--- src/rtl/riscv_v_pkg.sv ---
// ---------------------------------------------------------------------------
// riscv_v_pkg
// Shared types and helpers for the vector CSR slice: vtype layout, SEW/LMUL
// encodings, vsstatus.VS encoding, the vsetvl sequencer states and the
// VLMAX helper used by both the legality checker and the CSR file.
// ---------------------------------------------------------------------------
package riscv_v_pkg;

  localparam int XLEN         = 32;
  localparam int VLEN         = 128;
  localparam int ELEN         = 32;
  localparam int VS_FIELD_LSB = 9;

  typedef enum logic [2:0] {
    SEW_8  = 3'd0,
    SEW_16 = 3'd1,
    SEW_32 = 3'd2,
    SEW_64 = 3'd3
  } vsew_e;

  typedef enum logic [2:0] {
    LMUL_1    = 3'd0,
    LMUL_2    = 3'd1,
    LMUL_4    = 3'd2,
    LMUL_8    = 3'd3,
    LMUL_RSVD = 3'd4,
    LMUL_F8   = 3'd5,
    LMUL_F4   = 3'd6,
    LMUL_F2   = 3'd7
  } vlmul_e;

  typedef enum logic [1:0] {
    VS_OFF     = 2'b00,
    VS_INITIAL = 2'b01,
    VS_CLEAN   = 2'b10,
    VS_DIRTY   = 2'b11
  } vs_state_e;

  typedef enum logic [1:0] {
    S_IDLE = 2'd0,
    S_CALC = 2'd1,
    S_RESP = 2'd2
  } vset_state_e;

  typedef struct packed {
    logic              vill;
    logic [XLEN-10:0]  reserved;
    logic              vma;
    logic              vta;
    vsew_e             vsew;
    vlmul_e            vlmul;
  } vtype_t;

  // VLMAX = (VLEN/SEW)*LMUL. Fractional LMUL encodings (5,6,7) divide by
  // 8,4,2, i.e. shift right by (8 - vlmul). Only meaningful for legal vtypes.
  function automatic logic [31:0] vlmax_f(input vtype_t vt, input int unsigned vlen);
    logic [31:0] elems;
    logic [2:0]  lmul;
    elems = vlen >> (32'd3 + 32'(vt.vsew));
    lmul  = vt.vlmul;
    if (lmul[2]) vlmax_f = elems >> (4'd8 - {1'b0, lmul});
    else         vlmax_f = elems << lmul;
  endfunction

endpackage

--- src/rtl/riscv_v_vtype_check.sv ---
// ---------------------------------------------------------------------------
// riscv_v_vtype_check
// Purely combinational vtype legality check.
//   i_vtype  : raw requested vtype
//   o_legal  : 1 when SEW/LMUL are supported and reserved bits are zero
//   o_vtype  : value to store (vill-only when illegal, vill cleared otherwise)
//   o_vlmax  : VLMAX for the requested vtype, 0 when illegal
// ---------------------------------------------------------------------------
module riscv_v_vtype_check
  import riscv_v_pkg::*;
#(
  parameter int XLEN = riscv_v_pkg::XLEN,
  parameter int VLEN = riscv_v_pkg::VLEN,
  parameter int ELEN = riscv_v_pkg::ELEN,
  parameter int VL_W = $clog2(VLEN) + 1
) (
  input  logic [XLEN-1:0] i_vtype,
  output logic            o_legal,
  output logic [XLEN-1:0] o_vtype,
  output logic [VL_W-1:0] o_vlmax
);

  localparam logic [2:0] MAX_VSEW = 3'($clog2(ELEN / 8));

  vtype_t      w_vt;
  logic [2:0]  w_vsew;
  logic [2:0]  w_lmul;
  logic [31:0] w_sewBits;
  logic [31:0] w_fracLimit;

  assign w_vt        = vtype_t'(i_vtype);
  assign w_vsew      = w_vt.vsew;
  assign w_lmul      = w_vt.vlmul;
  assign w_sewBits   = 32'd8 << w_vsew;
  // ELEN*LMUL for fractional LMUL; a fractional group must still hold one element
  assign w_fracLimit = 32'(ELEN) >> (4'd8 - {1'b0, w_lmul});

  // Any single failing condition makes the whole vtype illegal
  always_comb begin
    o_legal = 1'b1;
    if (w_vsew > MAX_VSEW)                   o_legal = 1'b0;
    if (w_lmul == 3'b100)                    o_legal = 1'b0;
    if (w_lmul[2] && (w_sewBits > w_fracLimit)) o_legal = 1'b0;
    if (|w_vt.reserved)                      o_legal = 1'b0;
  end

  assign o_vtype = o_legal ? {1'b0, {(XLEN-9){1'b0}}, i_vtype[7:0]}
                           : {1'b1, {(XLEN-1){1'b0}}};
  assign o_vlmax = o_legal ? VL_W'(vlmax_f(w_vt, VLEN)) : '0;

endmodule

--- src/rtl/riscv_v_csr_file.sv ---
// ---------------------------------------------------------------------------
// riscv_v_csr_file
// Architectural vector CSR state: vsstatus.VS, vtype, vl, vstart, vxrm, vxsat.
//   i_clk / i_rst_n          : clock, asynchronous active-low reset
//   i_ext_csr_data, i_ext_wr_*: CSR write bus from the scalar CSR unit
//   i_vset_* / o_vset_*      : vsetvl{i}/vsetivli request and registered result
//   i_vstart_*, i_vxsat_set  : side-effects from the vector execution units
//   o_*_q, o_vs_state, o_vs_off : current state broadcast to decode/execute
// ---------------------------------------------------------------------------
module riscv_v_csr_file
  import riscv_v_pkg::*;
#(
  parameter int XLEN = riscv_v_pkg::XLEN,
  parameter int VLEN = riscv_v_pkg::VLEN,
  parameter int ELEN = riscv_v_pkg::ELEN,
  parameter int VL_W = $clog2(VLEN) + 1
) (
  input  logic            i_clk,
  input  logic            i_rst_n,
  input  logic [XLEN-1:0] i_ext_csr_data,
  input  logic            i_ext_wr_vsstatus,
  input  logic            i_ext_wr_vtype,
  input  logic            i_ext_wr_vl,
  input  logic            i_ext_wr_vstart,
  input  logic            i_ext_wr_vxrm,
  input  logic            i_ext_wr_vxsat,
  input  logic            i_vset_valid,
  output logic            o_vset_ready,
  input  logic [XLEN-1:0] i_vset_avl,
  input  logic [XLEN-1:0] i_vset_vtype,
  input  logic            i_vset_rs1_x0,
  input  logic            i_vset_rd_x0,
  output logic            o_vset_rsp_valid,
  output logic [XLEN-1:0] o_vset_rsp_vl,
  input  logic            i_vstart_wr,
  input  logic [VL_W-1:0] i_vstart_wdata,
  input  logic            i_vstart_clr,
  input  logic            i_vxsat_set,
  output logic [1:0]      o_vs_state,
  output logic [XLEN-1:0] o_vtype_q,
  output logic [VL_W-1:0] o_vl_q,
  output logic [VL_W-1:0] o_vstart_q,
  output logic [1:0]      o_vxrm_q,
  output logic            o_vxsat_q,
  output logic [VL_W-1:0] o_vlmax_q,
  output logic            o_vs_off
);

  localparam logic [XLEN-1:0] VILL_ONLY = {1'b1, {(XLEN-1){1'b0}}};

  vset_state_e     r_state;
  logic            r_ready;
  logic            r_rspValid;
  logic [XLEN-1:0] r_rspVl;
  logic [XLEN-1:0] r_reqAvl;
  logic [XLEN-1:0] r_reqVtype;
  logic            r_reqRs1X0;
  logic            r_reqRdX0;

  vs_state_e       r_vs;
  logic [XLEN-1:0] r_vtype;
  logic [VL_W-1:0] r_vl;
  logic [VL_W-1:0] r_vstart;
  logic [1:0]      r_vxrm;
  logic            r_vxsat;

  logic            w_extLegal;
  logic [XLEN-1:0] w_extVtype;
  logic [VL_W-1:0] w_extVlmaxUnused;
  logic            w_vsetLegal;
  logic [XLEN-1:0] w_vsetVtype;
  logic [VL_W-1:0] w_vsetVlmax;
  logic [XLEN-1:0] w_setVtype;
  logic [VL_W-1:0] w_setVl;
  logic            w_commit;
  logic            w_dirty;

  riscv_v_vtype_check #(.XLEN(XLEN), .VLEN(VLEN), .ELEN(ELEN), .VL_W(VL_W)) u_extCheck (
    .i_vtype (i_ext_csr_data),
    .o_legal (w_extLegal),
    .o_vtype (w_extVtype),
    .o_vlmax (w_extVlmaxUnused)
  );

  riscv_v_vtype_check #(.XLEN(XLEN), .VLEN(VLEN), .ELEN(ELEN), .VL_W(VL_W)) u_vsetCheck (
    .i_vtype (r_reqVtype),
    .o_legal (w_vsetLegal),
    .o_vtype (w_vsetVtype),
    .o_vlmax (w_vsetVlmax)
  );

  // The latched request is evaluated during CALC and committed on the edge
  // that leaves CALC, the same edge that raises the response pulse.
  assign w_commit = (r_state == S_CALC);

  // New vtype/vl chosen from the AVL source. With rs1=rd=x0 the old vl is kept,
  // but a vtype whose VLMAX cannot hold it is refused by setting vill.
  always_comb begin
    w_setVtype = w_vsetVtype;
    w_setVl    = '0;
    if (!w_vsetLegal) begin
      w_setVl = '0;
    end else if (r_reqRs1X0 && !r_reqRdX0) begin
      w_setVl = w_vsetVlmax;
    end else if (r_reqRs1X0) begin
      if (w_vsetVlmax < r_vl) begin
        w_setVtype = VILL_ONLY;
        w_setVl    = '0;
      end else begin
        w_setVl = r_vl;
      end
    end else if (r_reqAvl < XLEN'(w_vsetVlmax)) begin
      w_setVl = r_reqAvl[VL_W-1:0];
    end else begin
      w_setVl = w_vsetVlmax;
    end
  end

  // The vsetvl sequencer: accept in IDLE, evaluate in CALC, pulse the response
  // in RESP and then return to IDLE, giving one request every three cycles.
  always_ff @(posedge i_clk or negedge i_rst_n) begin
    if (!i_rst_n) begin
      r_state    <= S_IDLE;
      r_ready    <= 1'b1;
      r_rspValid <= 1'b0;
      r_rspVl    <= '0;
      r_reqAvl   <= '0;
      r_reqVtype <= '0;
      r_reqRs1X0 <= 1'b0;
      r_reqRdX0  <= 1'b0;
    end else begin
      case (r_state)
        S_IDLE: begin
          r_rspValid <= 1'b0;
          if (i_vset_valid) begin
            r_reqAvl   <= i_vset_avl;
            r_reqVtype <= i_vset_vtype;
            r_reqRs1X0 <= i_vset_rs1_x0;
            r_reqRdX0  <= i_vset_rd_x0;
            r_ready    <= 1'b0;
            r_state    <= S_CALC;
          end
        end
        S_CALC: begin
          r_rspValid <= 1'b1;
          r_rspVl    <= XLEN'(w_setVl);
          r_state    <= S_RESP;
        end
        S_RESP: begin
          r_rspValid <= 1'b0;
          r_ready    <= 1'b1;
          r_state    <= S_IDLE;
        end
        default: begin
          r_rspValid <= 1'b0;
          r_ready    <= 1'b1;
          r_state    <= S_IDLE;
        end
      endcase
    end
  end

  // Only internal updates that actually land mark the vector state dirty;
  // an external write to the same field same cycle overrides them.
  assign w_dirty = w_commit
                 | ((i_vstart_wr | i_vstart_clr) & ~i_ext_wr_vstart)
                 | (i_vxsat_set & ~i_ext_wr_vxsat);

  // Architectural CSR fields, each with its own priority chain:
  // external write, then vsetvl commit, then execution-unit side-effects.
  always_ff @(posedge i_clk or negedge i_rst_n) begin
    if (!i_rst_n) begin
      r_vs     <= VS_INITIAL;
      r_vtype  <= VILL_ONLY;
      r_vl     <= '0;
      r_vstart <= '0;
      r_vxrm   <= '0;
      r_vxsat  <= 1'b0;
    end else begin
      if (i_ext_wr_vtype)   r_vtype <= w_extVtype;
      else if (w_commit)    r_vtype <= w_setVtype;

      if (i_ext_wr_vl)                       r_vl <= i_ext_csr_data[VL_W-1:0];
      else if (i_ext_wr_vtype && !w_extLegal) r_vl <= '0;
      else if (w_commit)                     r_vl <= w_setVl;

      if (i_ext_wr_vstart)   r_vstart <= i_ext_csr_data[VL_W-1:0];
      else if (w_commit)     r_vstart <= '0;
      else if (i_vstart_wr)  r_vstart <= i_vstart_wdata;
      else if (i_vstart_clr) r_vstart <= '0;

      if (i_ext_wr_vxrm) r_vxrm <= i_ext_csr_data[1:0];

      if (i_ext_wr_vxsat) r_vxsat <= i_ext_csr_data[0];
      else                r_vxsat <= r_vxsat | i_vxsat_set;

      if (i_ext_wr_vsstatus)
        r_vs <= vs_state_e'(i_ext_csr_data[VS_FIELD_LSB+1:VS_FIELD_LSB]);
      else if (w_dirty && (r_vs != VS_OFF))
        r_vs <= VS_DIRTY;
    end
  end

  assign o_vset_ready     = r_ready;
  assign o_vset_rsp_valid = r_rspValid;
  assign o_vset_rsp_vl    = r_rspVl;
  assign o_vs_state       = r_vs;
  assign o_vtype_q        = r_vtype;
  assign o_vl_q           = r_vl;
  assign o_vstart_q       = r_vstart;
  assign o_vxrm_q         = r_vxrm;
  assign o_vxsat_q        = r_vxsat;
  assign o_vs_off         = (r_vs == VS_OFF);
  // Stored vtypes are always sanitized, so vill clear implies a legal encoding
  assign o_vlmax_q        = r_vtype[XLEN-1] ? '0 : VL_W'(vlmax_f(vtype_t'(r_vtype), VLEN));

endmodule

--- config.mk ---
export PLATFORM = asap7
export DESIGN_NAME = riscv_v_csr_file
export DESIGN_NICKNAME = d
export VERILOG_FILES = /design/src/rtl/riscv_v_pkg.sv /design/src/rtl/riscv_v_vtype_check.sv /design/src/rtl/riscv_v_csr_file.sv
export SDC_FILE = /design/constraint.sdc
export NUM_CORES = 1
export LEC_CHECK = 0
export ABC_AREA = 1
export BUFFER_PORTS_ARGS = -buffer_cell BUFx2_ASAP7_75t_R
export CAP_MARGIN = 10
export CORE_ASPECT_RATIO = 0.6
export CORE_MARGIN = 0.5
export CORE_UTILIZATION = 45
export CORNER = BC
export DETAILED_ROUTE_END_ITERATION = 8
export PLACE_DENSITY = 0.75
export SYNTH_ARGS = -nofsm -noshare
export SYNTH_HDL_FRONTEND = slang
export SYNTH_SLANG_ARGS = --single-unit
--- constraint.sdc ---
# times in ps, capacitances in fF
create_clock -name i_clk -period 320 [get_ports i_clk]
set_clock_uncertainty 10 [all_clocks]
set_input_delay 64 -clock i_clk [delete_from_list [all_inputs] [get_ports i_clk]]
set_output_delay 64 -clock i_clk [all_outputs]
set_load 1 [all_outputs]
==> impl_metrics.py, run 1 <==
metrics = {
    "detailed_routing": {
        "drt_pre_antenna_iters": 4,
        "post_drt_wl_per_cell_um": 1.88,
        "ant_nets": 0,
        "finalWirelength_mm": 2.24,
        "drc": 0,
        "dr.first_iter.drc_count": 138,
        "post_drt_via_cell_ratio": 6.72,
        "vias": 8035,
    },
    "layout": {
        "nets": 1225,
        "drive_gt1_share_pct": 29.9,
        "num_antenna_cells": 0,
        "fin_area_um2": 127,
        "syn2layout_area_growth_pct": 22.5,
        "fin_util_pct": 56.0,
    },
    "clocking": {
        "clk_latency_ps": 51,
        "numCtsBuffers": 9,
        "cts_tree": "done",
        "path_clk_slew_ps": 22,
        "clkSinkCount": 106,
        "cts_buffer_depth": 2,
        "root_buffer": "BUFx4",
        "htree_levels": 3,
    },
    "global_routing": {
        "track_usage_pct": 10.3,
        "grt_pass1_wl_mm": 3.49,
        "grt-ovfl-total": 0,
        "grt_start_max_net_pins": 61,
        "grt_pass1_vias": 7363,
    },
    "synthesis": {
        "post-synth-top-count-cell": "NOR2x1",
        "ys.flop_type": "DFFASRHQNx1",
        "synth-warning-count": 1,
        "synthTopCellsByArea": "DFFASRHQNx1, NOR2x1, AO21x1, BUFx2, NAND2x1",
        "ys_seq_area_share_pct": 38.7,
        "ys_top_cells_by_count": "NOR2x1, DFFASRHQNx1, INVx1, AO21x1, BUFx2",
        "synth.avg_cell_area_um2": 0.130,
        "synth_cell_types": 37,
        "async_reset_ff_share_pct": 100,
        "ys_ff_latch": 106,
        "syn_inst": 800,
        "synth_top_area_share_pct": 38.7,
        "yosys.area.top_type": "DFFASRHQNx1",
        "syn-cell-area_um2": 104,
    },
    "pwr": {
        "power_uw": 1660,
        "ir_worst_vdd_mv": 4.39,
        "p_leak_uw": 0.0632,
        "power.density_mw_per_mm2": 13100,
    },
    "setup_path": {
        "path_delay_family": "compound AO/OA/AOI/OAI gates",
        "critical_path_buf_inv_count": 3,
        "critPathKind": "reg -> reg",
        "reg2reg_from": "r_reqVtype[4]",
        "required_ps": 355,
        "arrival_ps": 350,
        "r2r-end": "o_vset_rsp_vl[2]",
        "slowest_stage": "DFFASRHQNx1",
        "path_max_fanout": 6,
        "rrSetupSlack_ps": 5,
        "end_kind": "register",
        "crit_cells": 16,
        "endpoint": "o_vset_rsp_vl[2]",
        "cpPeakStageDelay_ps": 45,
        "reg2regPathDepth": 16,
        "crit_chain": "BUFx6f, INVx5, NOR2x2, AOI21x1, NOR3x2, NAND3x2, NOR2x1, BUFx3, AOI22x1, OAI21x1, NAND2x1, AOI21x1, AOI21x1, OAI21x1, NAND2x1, OAI21x1",
        "worstSetupStartpoint": "r_reqVtype[4]",
        "start_kind": "register",
    },
    "floorplan": {
        "dieWidth_um": 20.6,
        "ios": 214,
        "die_area_um2": 263,
        "fp.coreArea_um2": 227,
        "start_util_pct": 45.7,
        "die_height_um": 12.8,
        "rows": 43,
    },
    "placed_design": {
        "placement.cell_area_um2": 121,
        "io_buffers": 163,
        "place.gp.congestion": 0.579,
        "hpwl_mm": 1.78,
    },
    "worst_hold_path": {
        "hold_path_class": "in -> reg",
    },
    "timing": {
        "finalCriticalPeriod_ps": 315,
        "finalSetupViolCount": 0,
        "slew-limit-headroom_pct": 62.9,
        "period_share_pct": 98.3,
        "fin_setup_tns_ps": 0,
        "worst_pin_slew_ps": 119,
        "hold_viol": 0,
        "fin_worst_hold_slack_ps": 12.3,
        "max_clock_freq_mhz": 3180,
        "finalMaxSlewViolations": 0,
        "rsz0062_at_grt": "true",
    },
    "flow_run": {
        "cap_violations": 0,
    },
    "run_status": {
        "status": "finished clean",
    },
}
## per-layer routing
layer | part of all wire (%) | vias up | routed length [um] | global-route usage [%]
M1 | - | 3018 | - | -
M2 | 41 | 4263 | 911 | 26.9
M3 | 43 | 605 | 958 | 17.6
M4 | 12 | 149 | 260 | 3.02
M5 | 5.0 | 0 | 112 | 3.43
M6 | 0 | 0 | 0 | 0
M7 | 0 | - | 0 | 0
## registers in the layout, indices dropped and copies added, names as in the netlist
register,flops
o_vxsat_q,1
r_reqAvl,32
o_vl_q,8
r_reqRdX0,1
o_vs_state,2
r_reqRs1X0,1
o_vset_rsp_vl,8
o_vset_rsp_valid,1
o_vstart_q,8
r_reqVtype,31
o_vxrm_q,2
o_vtype_q,8
o_vset_ready,1
r_state,2
## where the power goes
group          internal (uW)  switching, uW
Sequential               526            107
Clock                    139            157
Combinational            331            398
Total                    997            663
## cell type report
| class | count | area (um^2) |
|---|---|---|
| clock buffers | 13 | 1.74 |
| repair buffers | 229 | 18.2 |
| tie cells | 154 | 6.74 |
| multi-input cells | 502 | 52.7 |
| well taps | 86 | 2.51 |
| clock inverters | 1 | 0.0729 |
| fillers | 1234 | 99.9 |
| flip-flops and latches | 106 | 40.2 |
| inverters | 105 | 4.88 |
## per-stage QoR
step,worst slack [ps],cells
6_report,5.39,1196
5_1_grt,-5.59,1196
4_1_cts,0.304,1173
3_5_place_dp,0.252,1152
3_3_place_gp,5.54,1152
2_1_floorplan,17.0,952
## repair_timing
action | 4_1_cts | 5_1_grt
setup endpoints to repair | 14 | 25
endpoints found under the hold margin | 0 | 0
resized for setup | 2 | 18
setup buffers | 7 | 23
hold buffers | 0 | 0
pin swaps | 8 | 35
## cell usage in the layout, fill, tap and decap left out, types with 4 or more instances in the layout
| cell type | count |
|---|---|
| BUFx3 | 56 |
| NAND2x2 | 15 |
| XOR2x2 | 4 |
| NOR3x1 | 7 |
| NAND3x1 | 9 |
| OAI21x1 | 44 |
| AND5x1 | 4 |
| OA21x2 | 6 |
| NOR2x2 | 13 |
| AO32x1 | 4 |
| NOR2x1 | 110 |
| AOI21x1 | 27 |
| INVx2 | 4 |
| TIEHIx1 | 106 |
| AO221x1 | 9 |
| INVx1 | 97 |
| NAND2x1 | 54 |
| AND3x1 | 22 |
| BUFx4 | 9 |
| AOI22x1 | 18 |
| AND4x1 | 16 |
| TIELOx1 | 48 |
| AND2x2 | 34 |
| BUFx2 | 163 |
| BUFx6f | 10 |
| AO21x1 | 84 |
| OR4x1 | 7 |
| DFFASRHQNx1 | 106 |
## worst min-delay path by stage
| stage | end | from | cells after the start | slack [ps] |
|---|---|---|---|---|
| 6_report | o_vs_state[1] | i_ext_wr_vsstatus | 2 | 12 |
| 5_1_grt | o_vs_state[1] | i_ext_wr_vsstatus | 2 | 8 |
| 4_1_cts | o_vs_state[1] | i_ext_wr_vsstatus | 2 | 9 |
| 3_5_place_dp | o_vset_rsp_vl[1] | o_vset_rsp_vl[1] | 1 | 29 |
| 3_3_place_gp | o_vset_rsp_vl[2] | o_vset_rsp_vl[2] | 1 | 28 |
| 2_1_floorplan | o_vset_rsp_vl[0] | o_vset_rsp_vl[0] | 1 | 27 |
## logic make-up after synthesis
family	Yosys count	synth area share (%)
other	2	0.0843
xor gates and xnor gates	4	0.618
and+or+nand+nor	303	28.9
AOI/OAI and AO/OA	195	20.2
buffers and inverters	190	11.4
DFF	106	38.7
(Power assumes the default switching activity.)
==> run 2: changes to the inputs <==
CORE_UTILIZATION = 55   (was 45)
PLACE_DENSITY = 0.87   (was 0.75)
==> run 2 against run 1 <==
Total power is 4.3% lower. Highest routed layer is now M6. Cell count decreased by 1.3%. Fmax shrank 1.3%. Die area shrank 17%. First-iteration DRC count increased by 93%. Hold slack got worse by 1.9 ps. Worst setup slack worse by 4.2 ps. Global-route usage is 1.6 points higher. Critical endpoint unchanged. Count of clock-buffer cells in the layout decreased by 4. Critical path depth is 1 lower. Combinational power down 5.8%.
==> impl_metrics.py, run 2 (synthesized netlist as in run 1, its figures left out) <==
metrics = {
    "setup_path": {
        "critPathKind": "reg -> reg",
        "end_kind": "register",
        "start_kind": "register",
        "path_max_fanout": 6,
        "required_ps": 355,
        "arrival_ps": 354,
    },
    "placed_design": {
        "dp_cells": 1148,
        "place.gp.congestion": 0.606,
        "dp_slack_ps": 2.56,
        "io_buffers": 163,
        "hpwl_mm": 1.69,
    },
    "floorplan": {
        "fp.coreArea_um2": 186,
        "die_height_um": 11.6,
        "rows": 39,
        "ios": 214,
        "die_area_um2": 218,
        "dieWidth_um": 18.7,
        "start_util_pct": 55.8,
    },
    "global_routing": {
        "grt_pass1_wl_mm": 3.34,
        "track_usage_pct": 11.9,
        "grt_pass1_vias": 7239,
        "grt_start_max_net_pins": 56,
        "grt-ovfl-total": 0,
    },
    "clocking": {
        "cts_tree": "done",
        "path_clk_slew_ps": 26,
        "numCtsBuffers": 9,
        "clk_latency_ps": 53,
        "clkSinkCount": 106,
        "htree_levels": 3,
        "root_buffer": "BUFx4",
        "cts_buffer_depth": 2,
    },
    "layout": {
        "top_regs": "r_reqAvl x32, r_reqVtype x31",
        "stdcell_count": 1181,
        "nets": 1216,
        "drive_gt1_share_pct": 28.6,
        "top_register": "r_reqAvl",
        "final_common_cell": "BUFx2",
        "num_antenna_cells": 0,
        "final_cell_mix": "BUFx2, NOR2x1, DFFASRHQNx1, TIEHIx1, INVx1",
        "syn2layout_area_growth_pct": 20.6,
        "largest_reg_flops": 32,
    },
    "flow_run": {
        "cap_violations": 0,
    },
    "timing": {
        "period_share_pct": 99.6,
        "max_clock_freq_mhz": 3140,
        "hold_viol": 0,
        "worst_pin_slew_ps": 153,
        "slew-limit-headroom_pct": 52.3,
        "rsz0062_at_grt": "true",
        "finalMaxSlewViolations": 0,
        "finalCriticalPeriod_ps": 319,
        "finalSetupViolCount": 0,
        "fin_ws_ps": 1.16,
    },
    "pwr": {
        "power.density_mw_per_mm2": 12700,
        "p_leak_uw": 0.0616,
        "ir_worst_vdd_mv": 3.69,
    },
    "detailed_routing": {
        "finalWirelength_mm": 2.11,
        "drc": 0,
        "ant_nets": 0,
        "vias": 7933,
        "post_drt_wl_per_cell_um": 1.78,
        "drt_pre_antenna_iters": 4,
        "dr.first_iter.drc_count": 266,
        "post_drt_via_cell_ratio": 6.72,
    },
    "worst_hold_path": {
        "hold_path_class": "in -> reg",
    },
    "run_status": {
        "status": "finished clean",
    },
}
## run 2: where the power goes
part	total, uW	leakage [uW]	switching, uW	internal [uW]
Combinational	688	0.0484	379	309
Clock	265	0.00117	181	83.5
Sequential	636	0.0120	110	526
Total	1590	0.0616	670	918
## run 2: through the flow
step / total power, uW / setup TNS (ps) / utilization (%) / cell area [um^2] / hold slack (ps)
after floorplan: 1180 / 0 / - / 110 / 26.9
after global placement: 1300 / 0 / 65.4 / 122 / 28.2
after detailed placement: 1310 / 0 / 65.4 / 122 / 28.7
after CTS: 1570 / 0 / 66.3 / 123 / 9.34
after global routing: 1640 / -135 / 67.3 / 125 / 8.00
final: 1590 / 0 / 67.3 / 125 / 10.4
## run 2: worst paths after layout
path                                        from          endpoint  slack (ps)  cells past startpoint
worst max-delay path              r_reqVtype[20]  o_vset_rsp_vl[2]           1                     15
worst min-delay path                i_vset_rd_x0         r_reqRdX0          10                      2
worst max register to register    r_reqVtype[20]  o_vset_rsp_vl[2]           1                     15
worst min register to register  o_vset_rsp_vl[7]  o_vset_rsp_vl[7]          29                      1
max in group asynchronous                i_rst_n     r_reqVtype[4]         195                      2
min in group asynchronous                i_rst_n      r_reqAvl[11]          24                      1
## run 2: final cells by class
class / instances / area (um^2)
Sequential cell: 106 / 40.2
Tie cell: 154 / 6.74
Clock buffer: 9 / 0.919
Multi-Input combinational cell: 502 / 52.1
Inverter: 105 / 4.84
Tap cell: 78 / 2.27
Clock inverter: 7 / 0.642
Timing Repair Buffer: 220 / 17.4
Fill cell: 1020 / 60.8
## run 2: critical path, cell delays in order, from the launching register on
cell and delay (ps):
DFFASRHQNx1 53, NAND2x1 20, NOR2x1 17, NAND2x1 14, NOR2x1 19, NAND3x2 25, BUFx6f 17, NOR2x2 13
AOI22x1 18, OAI21x1 11, NAND2x1 14, AOI21x1 21, AOI21x1 16, OAI21x1 11, NAND2x1 15, OAI21x1 12
## run 2: metal layers
metal	wire [um]	part of all wire, %	track usage [%]	vias to the layer above
M1	-	-	-	3003
M2	823	39	31.5	4188
M3	933	44	21.3	587
M4	268	13	3.86	153
M5	81	3.8	2.56	2
M6	1	0.047	0	0
M7	0	0	0	-
## run 2: repair_timing
item | 4_1_cts | 5_1_grt
resized for setup | 1 | 6
setup endpoints to repair | 3 | 25
endpoints found under the hold margin | 0 | 0
setup buffers | 1 | 16
hold buffers | 0 | 0
pin swaps | 0 | 28
==> run 3: changes to the inputs <==
--- a/config.mk
+++ b/config.mk
@@ -13,4 +13,5 @@
 export CORE_UTILIZATION = 55
 export CORNER = BC
+export CTS_CLUSTER_SIZE = 28
 export DETAILED_ROUTE_END_ITERATION = 8
 export PLACE_DENSITY = 0.87
==> constraint.sdc (replaced) <==
# times in ps, capacitances in fF
create_clock -name i_clk -period 320 [get_ports i_clk]
set_clock_uncertainty 10 [all_clocks]
set_input_delay 16 -clock i_clk [delete_from_list [all_inputs] [get_ports i_clk]]
set_output_delay 16 -clock i_clk [all_outputs]
set_load 1 [all_outputs]
==> run 3 against run 2 <==
The flow now finishes with violations (setup timing). Register-to-register slack is essentially flat. Sequential power is 0.6% higher. Hold slack worse by 9.9 ps. Largest power group unchanged.
==> impl_metrics.py, run 3 (synthesized netlist as in run 1, its figures left out) <==
metrics = {
    "detailed_routing": {
        "vias": 9426,
        "drc": 0,
        "finalWirelength_mm": 2.58,
        "ant_nets": 0,
        "dr.first_iter.drc_count": 216,
        "post_drt_via_cell_ratio": 6.31,
        "drt_pre_antenna_iters": 4,
        "post_drt_wl_per_cell_um": 1.73,
    },
    "setup_path": {
        "crit_chain": "BUFx3, BUFx6f, NOR2x2, INVx2, NAND2x2, NOR3x2, NAND3x2, NOR2x2, NOR2x2, NOR2x2, NAND3x2, OAI21x1, NOR2x2, AND3x1, OAI21x1, OAI21x1",
        "reg2reg_from": "r_reqVtype[4]",
        "arrival_ps": 347,
        "end_kind": "register",
        "critical_path_buf_inv_count": 3,
        "worstSetupStartpoint": "r_reqVtype[4]",
        "cpPeakStageDelay_ps": 41,
        "start_kind": "register",
        "critPathKind": "reg -> reg",
        "slowest_stage": "DFFASRHQNx1",
        "required_ps": 346,
        "path_max_fanout": 5,
        "crit_top_cell": "NOR2x2",
        "path_delay_family": "simple AND/OR/NAND/NOR gates",
    },
    "timing": {
        "fin_worst_hold_slack_ps": 0.511,
        "period_share_pct": 100,
        "slew-limit-headroom_pct": 51.6,
        "fin_ws_ps": -0.311,
        "finalCriticalPeriod_ps": 320,
        "worst_pin_slew_ps": 155,
        "rsz0062_at_grt": "true",
        "finalSetupViolCount": 1,
        "max_clock_freq_mhz": 3120,
        "finalMaxSlewViolations": 0,
        "hold_viol": 0,
    },
    "placed_design": {
        "io_buffers": 163,
        "hpwl_mm": 1.67,
        "dp_cells": 1139,
        "place.gp.congestion": 0.587,
    },
    "layout": {
        "fillers": 865,
        "stdcell_count": 1494,
        "top_register": "r_reqAvl",
        "syn2layout_area_growth_pct": 42.5,
        "top_regs": "r_reqAvl x32, r_reqVtype x31",
        "drive_gt1_share_pct": 44.4,
        "num_antenna_cells": 0,
        "nets": 1529,
        "largest_reg_flops": 32,
        "final_common_cell": "BUFx2",
        "final_cell_mix": "BUFx2, NOR2x1, DFFASRHQNx1, TIEHIx1, INVx1",
    },
    "pwr": {
        "power.density_mw_per_mm2": 12100,
        "ir_worst_vdd_mv": 4.67,
        "power_uw": 1790,
        "p_leak_uw": 0.0745,
    },
    "floorplan": {
        "rows": 39,
        "start_util_pct": 55.8,
        "fp.coreArea_um2": 186,
        "dieWidth_um": 18.7,
        "ios": 214,
        "die_area_um2": 218,
        "die_height_um": 11.6,
    },
    "clocking": {
        "root_buffer": "BUFx4",
        "cts_buffer_depth": 2,
        "cts_tree": "done",
        "path_clk_slew_ps": 24,
        "htree_levels": 3,
        "numCtsBuffers": 9,
        "clkSinkCount": 106,
        "clk_latency_ps": 53,
    },
    "global_routing": {
        "track_usage_pct": 13.7,
        "grt_start_max_net_pins": 59,
        "grt_pass1_wl_mm": 3.84,
        "grt_pass1_vias": 8501,
        "grt-ovfl-total": 0,
    },
    "run_status": {
        "status": "complete, but fails checks",
        "violations": "setup timing",
    },
    "worst_hold_path": {
        "hold_path_class": "in -> reg",
        "worstHoldStart": "i_vset_vtype[29]",
    },
    "flow_run": {
        "cap_violations": 0,
    },
}
==> run 3: cell count changes in the layout (fill, tap and decap cells not counted), sizes merged <==
| cell | previous run | this run |
|---|---|---|
| BUF | 229 | 546 |
| INV | 112 | 108 |
==> run 3: worst min-delay path, cell delays in order <==
cell and delay, ps:
BUFx2 10, BUFx2 12, BUFx2 12, AO21x1 14, BUFx2 13
==> run 3: per-stage QoR <==
step | TNS (ps) | instance area (um^2) | util (%) | setup slack [ps]
2_1_floorplan | 0 | 110 | - | 17.0
3_3_place_gp | -1.10 | 121 | 64.9 | -0.620
3_5_place_dp | -41.8 | 121 | 64.9 | -5.50
4_1_cts | 0 | 140 | 75.4 | 0.463
5_1_grt | -98.9 | 148 | 79.5 | -9.26
6_report | -0.311 | 148 | 79.5 | -0.311
==> run 3: cell type report <==
cell class | count | area [um^2] | area share (%)
tap | 78 | 2.27 | 1.54
inverter | 105 | 4.84 | 3.28
tie | 154 | 6.74 | 4.56
multi-input combinational | 502 | 52.1 | 35.2
clock inverter | 3 | 0.233 | 0.158
timing repair buffer | 533 | 39.8 | 27.0
sequential | 106 | 40.2 | 27.2
clock buffer | 13 | 1.63 | 1.10
==> run 3: worst paths after layout <==
check,cells after the start,slack (ps),end
worst max register to register,16,-0.3,o_vl_q[1]
worst min register to register,1,29,o_vset_rsp_vl[7]
min in group asynchronous,3,1,o_vl_q[2]
worst max-delay path,16,-0.3,o_vl_q[1]
worst min-delay path,5,0.5,r_reqVtype[29]
max in group asynchronous,4,221,r_reqVtype[0]
==> run 3: power breakdown <==
group | switching, uW | internal, uW | leakage (uW)
logic | 423 | 424 | 0.0610
clock network | 167 | 133 | 0.00150
registers | 114 | 526 | 0.0120
total | 704 | 1080 | 0.0745
==> run 3: per-layer routing <==
layer	global-route usage [%]	vias up	wire, um
M1	-	3629	-
M2	32.7	4948	908
M3	26.9	677	1280
M4	4.26	168	299
M5	3.50	2	92
M6	0	2	0
M7	0	-	0
==> run 3: what timing repair did <==
action,4_1_cts,5_1_grt
gates resized for setup,1,5
hold buffers,235,88
setup endpoints to repair,20,22
hold endpoints to repair,133,111
setup buffers,6,10
pin swaps,11,13
